$ cat src/rtl/gate_bist_pkg.sv
`default_nettype none
// ============================================================================
// Module   : gate_bist_pkg
// Purpose  : Shared types and helpers for the 2-input AND-gate self-test
//            sequencer: FSM state encoding, vector-count constants and the
//            golden-model function for the gate under test.
// Ports    : none (package)
// Revision : 1.0  initial release
// ============================================================================
package gate_bist_pkg;

  typedef enum logic [1:0] {
    ST_IDLE   = 2'd0,
    ST_SETTLE = 2'd1,
    ST_CHECK  = 2'd2,
    ST_DONE   = 2'd3
  } state_t;

  localparam int         NUM_VEC  = 4;
  localparam logic [1:0] LAST_VEC = 2'(NUM_VEC - 1);

  // Golden model of the gate under test.
  function automatic logic expected_y(input logic a, input logic b);
    return a & b;
  endfunction

endpackage
`default_nettype wire

$ cat src/rtl/gate_bist_ctrl.sv
`default_nettype none
// ============================================================================
// Module   : gate_bist_ctrl
// Purpose  : Self-test sequencer for a 2-input AND gate. On start it walks
//            the vectors 00,01,10,11 onto the gate, holds each for
//            SETTLE_CYCLES, samples gate_y once per vector and reports
//            done / pass / err_count / fail_vec.
// Build    : define GATE_BIST_FAILCAP_EN to build the first-mismatch capture
//            register; otherwise fail_vec is tied to 2'b00.
// Ports    : clk        in   rising-edge clock
//            rst_n      in   asynchronous active-low reset
//            start      in   run request, sampled only in IDLE
//            gate_y     in   output of the gate under test
//            gate_a/b   out  registered gate inputs
//            busy       out  run in progress (accept through last CHECK)
//            done       out  one-cycle end-of-run pulse
//            pass       out  last run had zero mismatches (held)
//            err_count  out  mismatch count of last run, 0..4 (held)
//            fail_vec   out  {a,b} of first mismatching vector
// Revision : 1.0  initial release
// ============================================================================
module gate_bist_ctrl
  import gate_bist_pkg::*;
#(
  parameter int SETTLE_CYCLES = 2  // legal range 1..15
) (
  input  logic       clk,
  input  logic       rst_n,
  input  logic       start,
  input  logic       gate_y,
  output logic       gate_a,
  output logic       gate_b,
  output logic       busy,
  output logic       done,
  output logic       pass,
  output logic [2:0] err_count,
  output logic [1:0] fail_vec
);

  localparam logic [3:0] SETTLE_LOAD = 4'(SETTLE_CYCLES);

  state_t     state;
  logic [3:0] settle_cnt;
  logic [1:0] vec;
  logic       mismatch;

  // The vector register drives the gate directly, so gate_a/gate_b are flops.
  assign gate_a   = vec[1];
  assign gate_b   = vec[0];
  assign mismatch = (gate_y != expected_y(vec[1], vec[0]));

  always_ff @(posedge clk or negedge rst_n) begin
    if (!rst_n) begin
      state      <= ST_IDLE;
      settle_cnt <= 4'd0;
      vec        <= 2'b00;
      busy       <= 1'b0;
      done       <= 1'b0;
      pass       <= 1'b0;
      err_count  <= 3'd0;
    end else begin
      done <= 1'b0;
      case (state)
        ST_IDLE: begin
          if (start) begin
            vec        <= 2'b00;
            err_count  <= 3'd0;
            pass       <= 1'b0;
            settle_cnt <= SETTLE_LOAD;
            busy       <= 1'b1;
            state      <= ST_SETTLE;
          end
        end
        ST_SETTLE: begin
          // Counter is loaded with SETTLE_CYCLES and leaves on the edge where
          // it reads 1, giving exactly SETTLE_CYCLES cycles in this state.
          if (settle_cnt <= 4'd1) begin
            state <= ST_CHECK;
          end else begin
            settle_cnt <= settle_cnt - 4'd1;
          end
        end
        ST_CHECK: begin
          if (mismatch) begin
            err_count <= err_count + 3'd1;
          end
          if (vec == LAST_VEC) begin
            busy  <= 1'b0;
            state <= ST_DONE;
          end else begin
            vec        <= vec + 2'd1;
            settle_cnt <= SETTLE_LOAD;
            state      <= ST_SETTLE;
          end
        end
        ST_DONE: begin
          // err_count already includes any mismatch from the final CHECK.
          done  <= 1'b1;
          pass  <= (err_count == 3'd0);
          state <= ST_IDLE;
        end
        default: state <= ST_IDLE;
      endcase
    end
  end

`ifdef GATE_BIST_FAILCAP_EN
  logic [1:0] fail_vec_q;

  // err_count still reads zero on the edge of the first mismatch.
  always_ff @(posedge clk or negedge rst_n) begin
    if (!rst_n) begin
      fail_vec_q <= 2'b00;
    end else if (state == ST_IDLE && start) begin
      fail_vec_q <= 2'b00;
    end else if (state == ST_CHECK && mismatch && err_count == 3'd0) begin
      fail_vec_q <= vec;
    end
  end

  assign fail_vec = fail_vec_q;
`else
  assign fail_vec = 2'b00;
`endif

endmodule
`default_nettype wire

$ cat config.mk
export PLATFORM = asap7
export DESIGN_NAME = gate_bist_ctrl
export DESIGN_NICKNAME = d
export VERILOG_FILES = /design/src/rtl/gate_bist_pkg.sv /design/src/rtl/gate_bist_ctrl.sv
export SDC_FILE = /design/constraint.sdc
export NUM_CORES = 1
export LEC_CHECK = 0
export ABC_CLOCK_PERIOD_IN_PS = 260
export BUFFER_PORTS_ARGS = -buffer_cell BUFx4_ASAP7_75t_R
export CAP_MARGIN = 20
export CORE_ASPECT_RATIO = 1.4
export CORE_MARGIN = 1.2
export CORE_UTILIZATION = 40
export CORNER = TC
export CTS_BUF_LIST = BUFx16f_ASAP7_75t_R
export DETAILED_ROUTE_END_ITERATION = 6
export PLACE_DENSITY_LB_ADDON = 0.25
export SLEW_MARGIN = 5
export SYNTH_ARGS = -nofsm -noshare
export SYNTH_HDL_FRONTEND = slang
export SYNTH_SLANG_ARGS = --single-unit
$ cat constraint.sdc
# times in ps, capacitances in fF
create_clock -name clk -period 260 [get_ports clk]
set_clock_uncertainty 15 [all_clocks]
set_input_delay 39 -clock clk [delete_from_list [all_inputs] [get_ports clk]]
set_output_delay 39 -clock clk [all_outputs]
set_load 2 [all_outputs]
# ---- Word-level counts from Yosys, hierarchy flattened
# Index checks and enable logic that the tools add are counted.
dict set report word_totals {
  ff_bits 14
  elab_cells 54
}
dict set report op_classes {
  add_sub_neg 3
  n_lt_le_gt_ge 1
  n_eq_ne 11
  muxes 20
  bitwise_logic 1
  reduce_logical 11
}
# cell count
set ops {}
lappend ops {{4-bit two-way mux} 3}
lappend ops {{2-bit inequality test, second input constant} 6}
lappend ops {{4-bit one-hot mux with 3 select lines} 1}
lappend ops {{2-bit two-way mux} 5}
lappend ops {{3-bit AND reduction} 3}
lappend ops {{2-bit one-hot mux with 4 select lines} 1}
lappend ops {{2-bit equality test, second input constant} 3}
lappend ops {{3-bit two-way mux} 2}
lappend ops {{3-bit one-hot mux with 2 select lines} 1}
lappend ops {{4-bit by 1-bit less-or-equal comparator with 1-bit output, second input constant} 1}
lappend ops {{1-bit two-way mux} 4}
lappend ops {{1-bit one-hot mux with 2 select lines} 2}
lappend ops {{2-bit one-hot mux with 2 select lines} 1}
lappend ops {{2-bit AND reduction} 2}
lappend ops {{4-bit AND reduction} 1}
lappend ops {{2-bit nonzero test} 2}
lappend ops {{4-bit by 1-bit subtractor with 4-bit output, second input constant} 1}
lappend ops {{3-bit by 1-bit adder with 3-bit output, second input constant} 1}
lappend ops {{3-bit logical NOT} 1}
lappend ops {{3-bit nonzero test} 1}
lappend ops {{2-bit by 1-bit adder with 2-bit output, second input constant} 1}
lappend ops {{2-bit by 1-bit equality test with 1-bit output, second input constant} 1}
lappend ops {{2-bit logical NOT} 1}
lappend ops {{1-bit bitwise AND} 1}
lappend ops {{1-bit inequality test} 1}

# ---- Depth between registers and ports, before layout
# Gate-level depths: netlist (run 1).
dict set report depth {
  depth_word 4
  depth_mapped 5
  ltp_nobuf 4
}

# ---- Worst setup path before layout (run 1)
# Ideal clock, no wire load.
dict set report synth_timing {
  kind {reg2reg}
  start {register settle_cnt[2]}
  end {register settle_cnt[1]}
  setup_time_ps 27.6
  arrival_ps 191.8
  setup_slack_ps 25.6
  path_stages_with_launch 5
  synth_period_minus_slack_ps 234.4
  cell_sequence {DFFASRHQNx1 > AND3x1 > OR3x1 > OA211x2 > AOI22x1}
}
dict set report synth_between {
  elab_chain_cells 3
}
# element line_no
set synth_lines {}
lappend synth_lines {{from (decl)} gate_bist_ctrl.sv:43} ;# logic [3:0] settle_cnt;
lappend synth_lines {{from (signal assigned)} gate_bist_ctrl.sv:80} ;# settle_cnt <= settle_cnt - 4'd1;
lappend synth_lines {{4-bit by 1-bit less-or-equal comparator with 1-bit output} gate_bist_ctrl.sv:77} ;# if (settle_cnt <= 4'd1) begin
lappend synth_lines {{2-bit inequality test (no line)} -}
lappend synth_lines {{4-bit AND reduction (no line)} -}
# Every way passes these cells.
# A chain may end at the register's enable or synchronous reset.

# ---- Worst setup path after layout (run 1)
dict set report layout_timing {
  start {register vec[0]}
  end {register err_count[2]}
}
dict set report layout_between {
  elab_chain_cells 4
}
# element line_no
set layout_lines {}
lappend layout_lines {{from (decl)} gate_bist_ctrl.sv:44} ;# logic [1:0] vec;
lappend layout_lines {{from (signal assigned)} gate_bist_ctrl.sv:91} ;# vec <= vec + 2'd1;
lappend layout_lines {{1-bit bitwise AND} gate_bist_pkg.sv:24} ;# return a & b;
lappend layout_lines {{1-bit inequality test} gate_bist_ctrl.sv:50} ;# assign mismatch = (gate_y != expected_y(vec[1], vec[0]));
lappend layout_lines {{2-bit inequality test (no line)} -}
lappend layout_lines {{3-bit AND reduction (no line)} -}
lappend layout_lines {{to (signal assigned)} gate_bist_ctrl.sv:85} ;# err_count <= err_count + 3'd1;
lappend layout_lines {{to (decl)} gate_bist_ctrl.sv:36} ;# output logic [2:0] err_count,
# Every way passes these cells.

==> qor_table.md, run 1 <==
| Quantity | Reported |
| --- | --- |
| Kind of cell with the highest combined delay on the critical path | simple AND/OR/NAND/NOR gates |
| Power per Cell Area | 24500 nW/um2 |
| Overall track demand over capacity in global routing | 4.54% |
| Min Hold Slack | 9.09 ps |
| Die width | 6.93 um |
| Global-route wire length before repair | 352 um |
| Clock buffer depth | 2 |
| Share of layout cells above drive strength 1 | 36.0% |
| WL M2 | 79 um |
| Area enclosed by the die boundary | 60.6 um2 |
| Via count of the first global-routing pass | 787 |
| Max Cap Violations | 0 |
| Placeable core area | 26.6 um2 |
| Detailed Route Iter0 Violations | 62 |
| HPWL after detailed placement | 163 um |
| Clock tree from TritonCTS | built |
| Count of buffers inserted at the top-level ports | 11 |
| Critical path class | flop to flop |
| Routability Congestion | 0.456 |
| Layout Area Growth over Synthesis | 37.4% |
| Maximum cell stage delay along the critical path | 66 ps |
| Routed wire length | 208 um |
| Power after layout | 0.387 mW |
| Clock buffers created by TritonCTS | 3 |
| Result of the run | finished clean |
| Flip-flop and latch count after synthesis | 14 |
| Buffer count from post-CTS setup fixing | 0 |
| Initial cell density of the core | 43.2% |
| Sinks on Clock Net | 14 |
| ANT cells | 0 |
| Post-Syn Area | 11.5 um2 |
| Worst setup EP type | flop |
| Final Worst Setup Slack | 21.6 ps |
| Highest net fanout along the worst path | 4 |
| Number of routed nets with antenna violations | 0 |
| M4 WL | 11 um |
| Router iterations before antenna repair | 2 |
| Worst setup SP type | flop |
| Required time of the critical path | 263 ps |
| Leading cell types in the layout, fill and taps excluded | 14 x DFFASRHQNx1, 14 x TIEHIx1, 13 x INVx1 |
| Placement Setup Slack | 22.0 ps |
| Area of the multi-input gates | 5.02 um2 |
| Synth Instances | 79 |
| Maximum frequency from static timing analysis | 4.19 GHz |
| WP buf/inv | 0 |
| Final Max Slew Viols | 0 |
| Final critical path time including I/O delays and setup | 238 ps |
| Setup TNS after final layout | 0 ps |
| Worst voltage drop across the vdd grid | 10.7 mV |
| Relative max-transition margin | 75.4% |
| Cell types with the largest area share after synthesis | DFFASRHQNx1 46%, INVx1 4.9%, OA21x2 4.4% |
| Number of library cell types mapped by synthesis | 28 |
| Total of fill cells in the finished design | 155 |
| Remaining design rule violation count | 0 |
| Slowest cell on crit path | DFFASRHQNx1 |
| Library cell occupying the most area in the post-synthesis netlist | DFFASRHQNx1 |
| CTS H-Tree Depth | 1 |
| Actual transition at the worst max-transition pin | 78.6 ps |
| Register cell area after layout | 5.31 um2 |
| Final count of negative-setup-slack endpoints | 0 |
| Site row count | 22 |
| Leak Pwr | 12.0 nW |
| HP Class | primary input to asynchronous set/reset pin |
| Routed wirelength normalized by instance count | 1.34 um |
| Num ports | 14 |
| Die Height | 8.74 um |
| Data arrival, critical path | 241 ps |
| Maximum number of pins on one net before global-route repair | 15 |
| NumNets Final | 117 |
| Synth warn | 1 |
| Via total after detailed routing | 811 |
| Highest metal used | M5 |
| Clock transition time at the flip-flop clock pins of the worst setup and hold paths | 8 ps |
| Worst-Skew Late Latency | 35 ps |
| Global route total overflow | 0 |
| Final hold violation count | 0 |
| Detailed-route vias per instance | 5.23 |
| Setup repair after global routing missed its margin | no |
| Crit path cell chain | NOR2x1 > XOR2x2 > AND5x1 > AO211x2 |
| Post-synth top area share | 46.2% |
| Utilization after layout | 59.3% |
| Sum of M3 wire segment lengths after detailed routing | 109 um |
| Part of the cycle the worst path needs | 91.7% |
| Root cell of the clock tree | BUFx16f |
| Syn avg cell area | 0.145 um2 |
| Part of the Yosys area used for sequential elements | 46.2% |
==> synth_stat cells <==
| library cell | n |
|---|---|
| DFFASRHQNx1 | 14 |
| INVx1 | 13 |
| AO21x1 | 5 |
| OA21x2 | 5 |
| AND2x2 | 4 |
| NAND2x1 | 4 |
| AND3x1 | 3 |
| BUFx2 | 3 |
| OA211x2 | 3 |
| AND5x1 | 2 |
| AO211x2 | 2 |
| NOR2x1 | 2 |
| OAI21x1 | 2 |
| OR3x1 | 2 |
| XOR2x2 | 2 |
| AND4x1 | 1 |
| AO221x1 | 1 |
| AO32x1 | 1 |
| AOI211x1 | 1 |
| AOI21x1 | 1 |
| AOI22x1 | 1 |
| BUFx6f | 1 |
| INVx8 | 1 |
| NOR3x1 | 1 |
| OR2x2 | 1 |
| OR4x1 | 1 |
| TIEHIx1 | 1 |
| TIELOx1 | 1 |
==> registers in the layout, summed over array words and instances, names as in the netlist <==
| name | cells |
|---|---|
| err_count | 3 |
| done | 1 |
| state | 2 |
| vec | 2 |
| pass | 1 |
| busy | 1 |
| settle_cnt | 4 |
==> power breakdown <==
part	switching, mW	leakage, nW	internal, mW
logic	0.0843	8.18	0.0909
clock network	0.0259	1.53	0.0796
registers	0.0253	2.24	0.0812
==> final cells by class <==
cell class                      instances  share of cell area [%]
Clock buffer                            3                    6.09
Inverter                               14                    4.52
Multi-Input combinational cell         45                    31.8
Sequential cell                        14                    33.6
Tap cell                               44                    8.13
Tie cell                               16                    4.43
Timing Repair Buffer                   19                    11.4
==> metal layers <==
layer  GRT usage, %  up-vias
M1                -      314
M2             9.04      455
M3             9.45       32
M4             1.75       10
M5             1.87        0
M6                0        0
M7                0        -
==> worst paths after layout <==
kind | startpoint | endpoint | slack, ps | depth (start not counted)
setup / recovery | vec[0] | err_count[2] | 22 | 4
hold / removal | rst_n | settle_cnt[3] | 9 | 2
setup reg to reg | vec[0] | err_count[2] | 22 | 4
hold reg to reg | vec[0] | vec[0] | 47 | 1
max in group asynchronous | rst_n | vec[1] | 208 | 2
min in group clk | start | vec[1] | 31 | 3
==> stage by stage <==
step                      cell area, um2  std cells
after floorplan                     12.1         93
after global placement              14.8        151
after detailed placement            14.8        151
after CTS                           15.8        155
after global routing                15.8        155
final                               15.8        155
==> timing repair <==
action	CTS	global route
gates resized for setup	0	0
hold buffers	1	0
endpoints found under the hold margin	14	0
==> logic make-up after synthesis <==
kind of cell,count (synthesis),share of synthesized area (%)
xor+xnor,2,2.79
simple gates,21,17.4
compound gates,22,23.5
flops,14,46.2
other cells,2,0.761
buf+inv,18,9.39
(Power assumes the default switching activity.)
==> run 2: changes to the inputs <==
--- a/config.mk
+++ b/config.mk
@@ -6,7 +6,6 @@
 export NUM_CORES = 1
 export LEC_CHECK = 0
 export ABC_CLOCK_PERIOD_IN_PS = 260
-export BUFFER_PORTS_ARGS = -buffer_cell BUFx4_ASAP7_75t_R
 export CAP_MARGIN = 20
 export CORE_ASPECT_RATIO = 1.4
 export CORE_MARGIN = 1.2
@@ -14,6 +13,7 @@
 export CORNER = TC
 export CTS_BUF_LIST = BUFx16f_ASAP7_75t_R
 export DETAILED_ROUTE_END_ITERATION = 6
+export DONT_BUFFER_PORTS = 1
 export PLACE_DENSITY_LB_ADDON = 0.25
 export SLEW_MARGIN = 5
 export SYNTH_ARGS = -nofsm -noshare
==> qor_table.md, run 2 (synthesis results as in run 1) <==
| Quantity | Reported | Delta |
| --- | --- | --- |
| Flip-flop count of the largest register, all copies and words added | 4 | unchanged |
| Root cell of the clock tree | BUFx16f |  |
| Worst setup EP type | flop |  |
| Critical path class | flop to flop |  |
| Clk network pwr share | 28.9% | +1.6 points |
| CTS H-Tree Depth | 1 | unchanged |
| Initial cell density of the core | 43.2% | unchanged |
| Global-route wire length before repair | 348 um | -1.1% |
| Final critical path time including I/O delays and setup | 243 ps | +4.19 ps |
| Count of buffers inserted at the top-level ports | 0 | -11 |
| Remaining design rule violation count | 0 | unchanged |
| Area enclosed by the die boundary | 60.6 um2 | unchanged |
| Clock buffers created by TritonCTS | 3 | unchanged |
| Max Cap Violations | 0 | unchanged |
| Routability Congestion | 0.457 | +0.20% |
| Clock tree from TritonCTS | built |  |
| Routed wire length | 202 um | -2.9% |
| Switching part of the total | 36.1% | +1.1 points |
| Required time of the critical path | 263 ps | about the same |
| Leak Pwr | 10.3 nW | -14% |
| Share of layout cells above drive strength 1 | 30.4% | -5.6 points |
| Placement Setup Slack | 18.2 ps | -3.75 ps |
| Leading cell types in the layout, fill and taps excluded | 14 x DFFASRHQNx1, 14 x TIEHIx1, 13 x INVx1 |  |
| Maximum number of pins on one net before global-route repair | 15 | unchanged |
| Final hold violation count | 0 | unchanged |
| Placeable core area | 26.6 um2 | unchanged |
| Die width | 6.93 um | unchanged |
| Detailed-route vias per instance | 5.25 | +0.27% |
| Data arrival, critical path | 246 ps | +4 ps |
| Site row count | 22 | unchanged |
| Routed wirelength normalized by instance count | 1.38 um | +3.1% |
| Sequential group share of total power | 27.3% | -0.2 points |
| Int Power | 0.241 mW | -4.2% |
| Highest net fanout along the worst path | 9 | +5 |
| Num ports | 14 | unchanged |
| Maximum frequency from static timing analysis | 4.12 GHz | -1.7% |
| ANT cells | 0 | unchanged |
| Largest reg by FF count | settle_cnt |  |
| Final count of negative-setup-slack endpoints | 0 | unchanged |
| Clock transition time at the flip-flop clock pins of the worst setup and hold paths | 9 ps | about the same |
| HP Class | primary input to flop |  |
| Reported net switching power | 0.136 mW | +0.68% |
| Relative contribution of combinational cells to total power | 43.9% | -1.3 points |
| NumNets Final | 107 | -8.5% |
| Sinks on Clock Net | 14 | unchanged |
| Worst setup SP type | flop |  |
| HPWL after detailed placement | 160 um | -1.7% |
| Power per Cell Area | 25400 nW/um2 | +3.6% |
| Clock buffer depth | 2 | unchanged |
| Result of the run | finished clean |  |
| Final Max Slew Viols | 0 | unchanged |
| Actual transition at the worst max-transition pin | 79.4 ps | +0.801 ps |
| Final Worst Setup Slack | 17.4 ps | -4.19 ps |
| Largest registers in the final layout | settle_cnt: 4 flops, err_count: 3 flops |  |
| Router iterations before antenna repair | 4 | +2 |
| Worst voltage drop across the vdd grid | 11.3 mV | +6.4% |
| Overall track demand over capacity in global routing | 4.44% | -0.11 points |
| Relative max-transition margin | 75.2% | -0.25 points |
| Layout Area Growth over Synthesis | 29.3% |  |
| Global route total overflow | 0 | unchanged |
| Part of the cycle the worst path needs | 93.3% | +1.6 points |
| Via count of the first global-routing pass | 752 | -4.4% |
| Number of routed nets with antenna violations | 0 | unchanged |
| Total of fill cells in the finished design | 148 | -4.5% |
| Buffer count from post-CTS setup fixing | 0 | unchanged |
| Worst-Skew Late Latency | 35 ps | about the same |
| Setup repair after global routing missed its margin | no |  |
| Die Height | 8.74 um | unchanged |
| Via total after detailed routing | 766 | -5.5% |
| Setup TNS after final layout | 0 ps | unchanged |
| Detailed Route Iter0 Violations | 21 | -66% |
| Post_cts resized | 0 | unchanged |
==> run 2: critical path, cell delays in order (launching register included) <==
cell         delay, ps
DFFASRHQNx1         88
BUFx3               39
NOR3x1              15
AND5x1              44
AO211x2             24
==> run 2: what timing repair did <==
item | in CTS | in global routing
hold endpoints to repair | 14 | 0
hold buffers | 2 | 0
setup endpoints to repair | 0 | 0
==> run 2: final timing paths <==
kind | from | endpoint | slack (ps) | depth (start not counted)
worst min-delay path | start | vec[1] | 6 | 2
worst max-delay path | state[0] | settle_cnt[2] | 17 | 4
min in group asynchronous | rst_n | done | 10 | 2
max in group asynchronous | rst_n | busy | 205 | 2
worst max register to register | state[0] | settle_cnt[2] | 17 | 4
worst min register to register | vec[0] | vec[0] | 49 | 1
==> run 2: power groups by stage <==
stage / Sequential, mW / Combinational [mW] / Clock (mW)
final: 0.103 / 0.166 / 0.109
after detailed placement: 0.104 / 0.164 / 0
after global routing: 0.105 / 0.176 / 0.112
after floorplan: 0.100 / 0.139 / 0
after global placement: 0.104 / 0.163 / 0
after CTS: 0.103 / 0.167 / 0.110
==> run 2: cell type report <==
class | count | area [um2] | share of cell area, %
Clock buffer | 3 | 0.962 | 6.48
Inverter | 14 | 0.714 | 4.81
Multi-Input combinational cell | 45 | 5.02 | 33.8
Clock inverter | 1 | 0.0583 | 0.393
Tap cell | 44 | 1.28 | 8.64
Sequential cell | 14 | 5.31 | 35.7
Tie cell | 16 | 0.700 | 4.71
Timing Repair Buffer | 9 | 0.816 | 5.50
==> run 2: through the flow <==
step	cells	power, mW	hold WS (ps)	area, um2	utilization [%]
after floorplan	93	0.240	2.84	12.1	-
after global placement	140	0.267	3.20	13.7	51.4
after detailed placement	140	0.268	3.22	13.7	51.4
after CTS	146	0.380	5.45	14.9	55.8
after global routing	146	0.393	5.47	14.9	55.8
final	146	0.378	6.05	14.9	55.8
==> run 2: routing by layer <==
metal | vias to the layer above | routed length, um | GRT usage (%)
M1 | 295 | - | -
M2 | 420 | 72 | 9.10
M3 | 41 | 105 | 9.14
M4 | 10 | 16 | 1.55
M5 | 0 | 8 | 1.80
M6 | 0 | 0 | 0
M7 | - | 0 | 0
==> run 3: changes to the inputs <==
--- a/config.mk
+++ b/config.mk
@@ -14,7 +14,7 @@
 export CTS_BUF_LIST = BUFx16f_ASAP7_75t_R
 export DETAILED_ROUTE_END_ITERATION = 6
 export DONT_BUFFER_PORTS = 1
-export PLACE_DENSITY_LB_ADDON = 0.25
+export PLACE_DENSITY_LB_ADDON = 0.15
 export SLEW_MARGIN = 5
 export SYNTH_ARGS = -nofsm -noshare
 export SYNTH_HDL_FRONTEND = slang
==> qor_table.md, run 3 (synthesis results as in run 1) <==
| Quantity | Reported | Delta |
| --- | --- | --- |
| Result of the run | finished clean |  |
| Maximum frequency from static timing analysis | 4.10 GHz | -0.64% |
| Highest net fanout along the worst path | 9 | unchanged |
| Die Height | 8.74 um | unchanged |
| Largest reg by FF count | settle_cnt |  |
| Die width | 6.93 um | unchanged |
| Global-route wire length before repair | 319 um | -8.3% |
| Via count of the first global-routing pass | 706 | -6.1% |
| Sinks on Clock Net | 14 | unchanged |
| Routed wirelength normalized by instance count | 1.35 um | -2.1% |
| Final count of negative-setup-slack endpoints | 0 | unchanged |
| Final Max Slew Viols | 0 | unchanged |
| Final Worst Setup Slack | 15.9 ps | -1.57 ps |
| Setup repair after global routing missed its margin | no |  |
| M2 track demand over resource | 8.63% | -0.47 points |
| HP Class | primary input to flop |  |
| Clock tree from TritonCTS | built |  |
| Leak Pwr | 9.90 nW | -4.1% |
| Placement Setup Slack | 16.1 ps | -2.09 ps |
| Final hold violation count | 0 | unchanged |
| Maximum number of pins on one net before global-route repair | 15 | unchanged |
| Data arrival, critical path | 248 ps | +2 ps |
| Global route total overflow | 0 | unchanged |
| Relative max-transition margin | 74.6% | -0.63 points |
| Max Cap Violations | 0 | unchanged |
| Clock buffers created by TritonCTS | 3 | unchanged |
| Placeable core area | 26.6 um2 | unchanged |
| Final critical path time including I/O delays and setup | 244 ps | +1.57 ps |
| Site row count | 22 | unchanged |
| Leading cell types in the layout, fill and taps excluded | 14 x DFFASRHQNx1, 14 x TIEHIx1, 13 x INVx1 |  |
| Root cell of the clock tree | BUFx16f |  |
| Area enclosed by the die boundary | 60.6 um2 | unchanged |
| CTS H-Tree Depth | 1 | unchanged |
| Count of buffers inserted at the top-level ports | 0 | unchanged |
| Layout Area Growth over Synthesis | 27.3% |  |
| Setup TNS after final layout | 0 ps | unchanged |
| Routability Congestion | 0.474 | +3.6% |
| Num ports | 14 | unchanged |
| Share of layout cells above drive strength 1 | 29.0% | -1.4 points |
| M3 global-route usage | 8.37% | -0.77 points |
| Router iterations before antenna repair | 2 | -2 |
| Part of the cycle the worst path needs | 93.9% | +0.60 points |
| Required time of the critical path | 264 ps | about the same |
| Clock transition time at the flip-flop clock pins of the worst setup and hold paths | 9 ps | about the same |
| Detailed-route vias per instance | 5.31 | +1.1% |
| Clock buffer depth | 2 | unchanged |
| Via total after detailed routing | 764 | -0.26% |
| HPWL after detailed placement | 155 um | -3.4% |
| Worst voltage drop across the vdd grid | 8.82 mV | -22% |
| ANT cells | 0 | unchanged |
| Remaining design rule violation count | 0 | unchanged |
| Largest registers in the final layout | settle_cnt: 4 flops, err_count: 3 flops |  |
| Worst setup SP type | flop |  |
| Power per Cell Area | 25100 nW/um2 | -1.1% |
| Overall track demand over capacity in global routing | 4.25% | -0.19 points |
| Worst setup EP type | flop |  |
| Worst-Skew Late Latency | 36 ps | about the same |
| Critical path class | flop to flop |  |
| Flip-flop count of the largest register, all copies and words added | 4 | unchanged |
| Post_cts resized | 0 | unchanged |
| Number of routed nets with antenna violations | 0 | unchanged |
| Total of fill cells in the finished design | 140 | -5.4% |
| Busiest layer in global routing | M2 |  |
| NumNets Final | 105 | -1.9% |
| Routed wire length | 195 um | -3.5% |
| M4 layer usage reported by global route | 1.82% | +0.27 points |
| Actual transition at the worst max-transition pin | 81.4 ps | +2.03 ps |
| Initial cell density of the core | 43.2% | unchanged |
| Detailed Route Iter0 Violations | 22 | +4.8% |
run 3: changes by cell type in the layout (fill, tap and decap cells not counted), sizes merged:
cell / delta
BUF: -2
run 3: per-stage QoR:
step                      total power [mW]  utilization [%]  instances  area (um2)  hold WS [ps]
after floorplan                      0.240                -         93        12.1          2.84
after global placement               0.257             50.5        138        13.5          3.17
after detailed placement             0.258             50.5        138        13.5          3.20
after CTS                            0.370             54.9        144        14.6          4.72
after global routing                 0.381             54.9        144        14.6          5.50
final                                0.367             54.9        144        14.6          5.90
run 3: metal layers:
metal  wire length, um  share of wire [%]
M2                  74                 38
M7                   0                  0
M5                   9                4.6
M3                  97                 50
M6                   0                  0
M4                  14                7.2
run 3: where the power goes:
part           switching, mW  leakage [nW]  internal (mW)  total (mW)
Clock                 0.0284          1.59         0.0806       0.109
Combinational         0.0786          6.08         0.0721       0.151
Sequential            0.0265          2.24         0.0812       0.108
run 3: path summary, 6_finish.rpt:
kind	startpoint	slack [ps]	end	depth (start not counted)
worst max-delay path	state[0]	16	settle_cnt[2]	4
worst min-delay path	start	6	vec[1]	2
worst max register to register	state[0]	16	settle_cnt[2]	4
worst min register to register	vec[0]	48	vec[0]	1
max in group asynchronous	rst_n	205	busy	2
min in group asynchronous	rst_n	10	settle_cnt[2]	2
run 3: area by class of cell:
class                   instances  area [um2]  area share [%]
repair buffers                  7       0.583            3.99
clock buffers                   3       0.962            6.58
inverters                      14       0.714            4.89
tie cells                      16       0.700            4.79
clock inverters                 1      0.0583           0.399
flip-flops and latches         14        5.31            36.3
well taps                      44        1.28            8.77
multi-input cells              45        5.02            34.3
run 3: timing repair:
item,4_1_cts,5_1_grt
setup buffers,0,0
hold buffers,2,0
hold endpoints to repair,14,0
run 3: worst max-delay path: stages (launching register included):
cell         delay [ps]
DFFASRHQNx1          88
BUFx3                41
NOR3x1               15
AND5x1               44
AO211x2              24
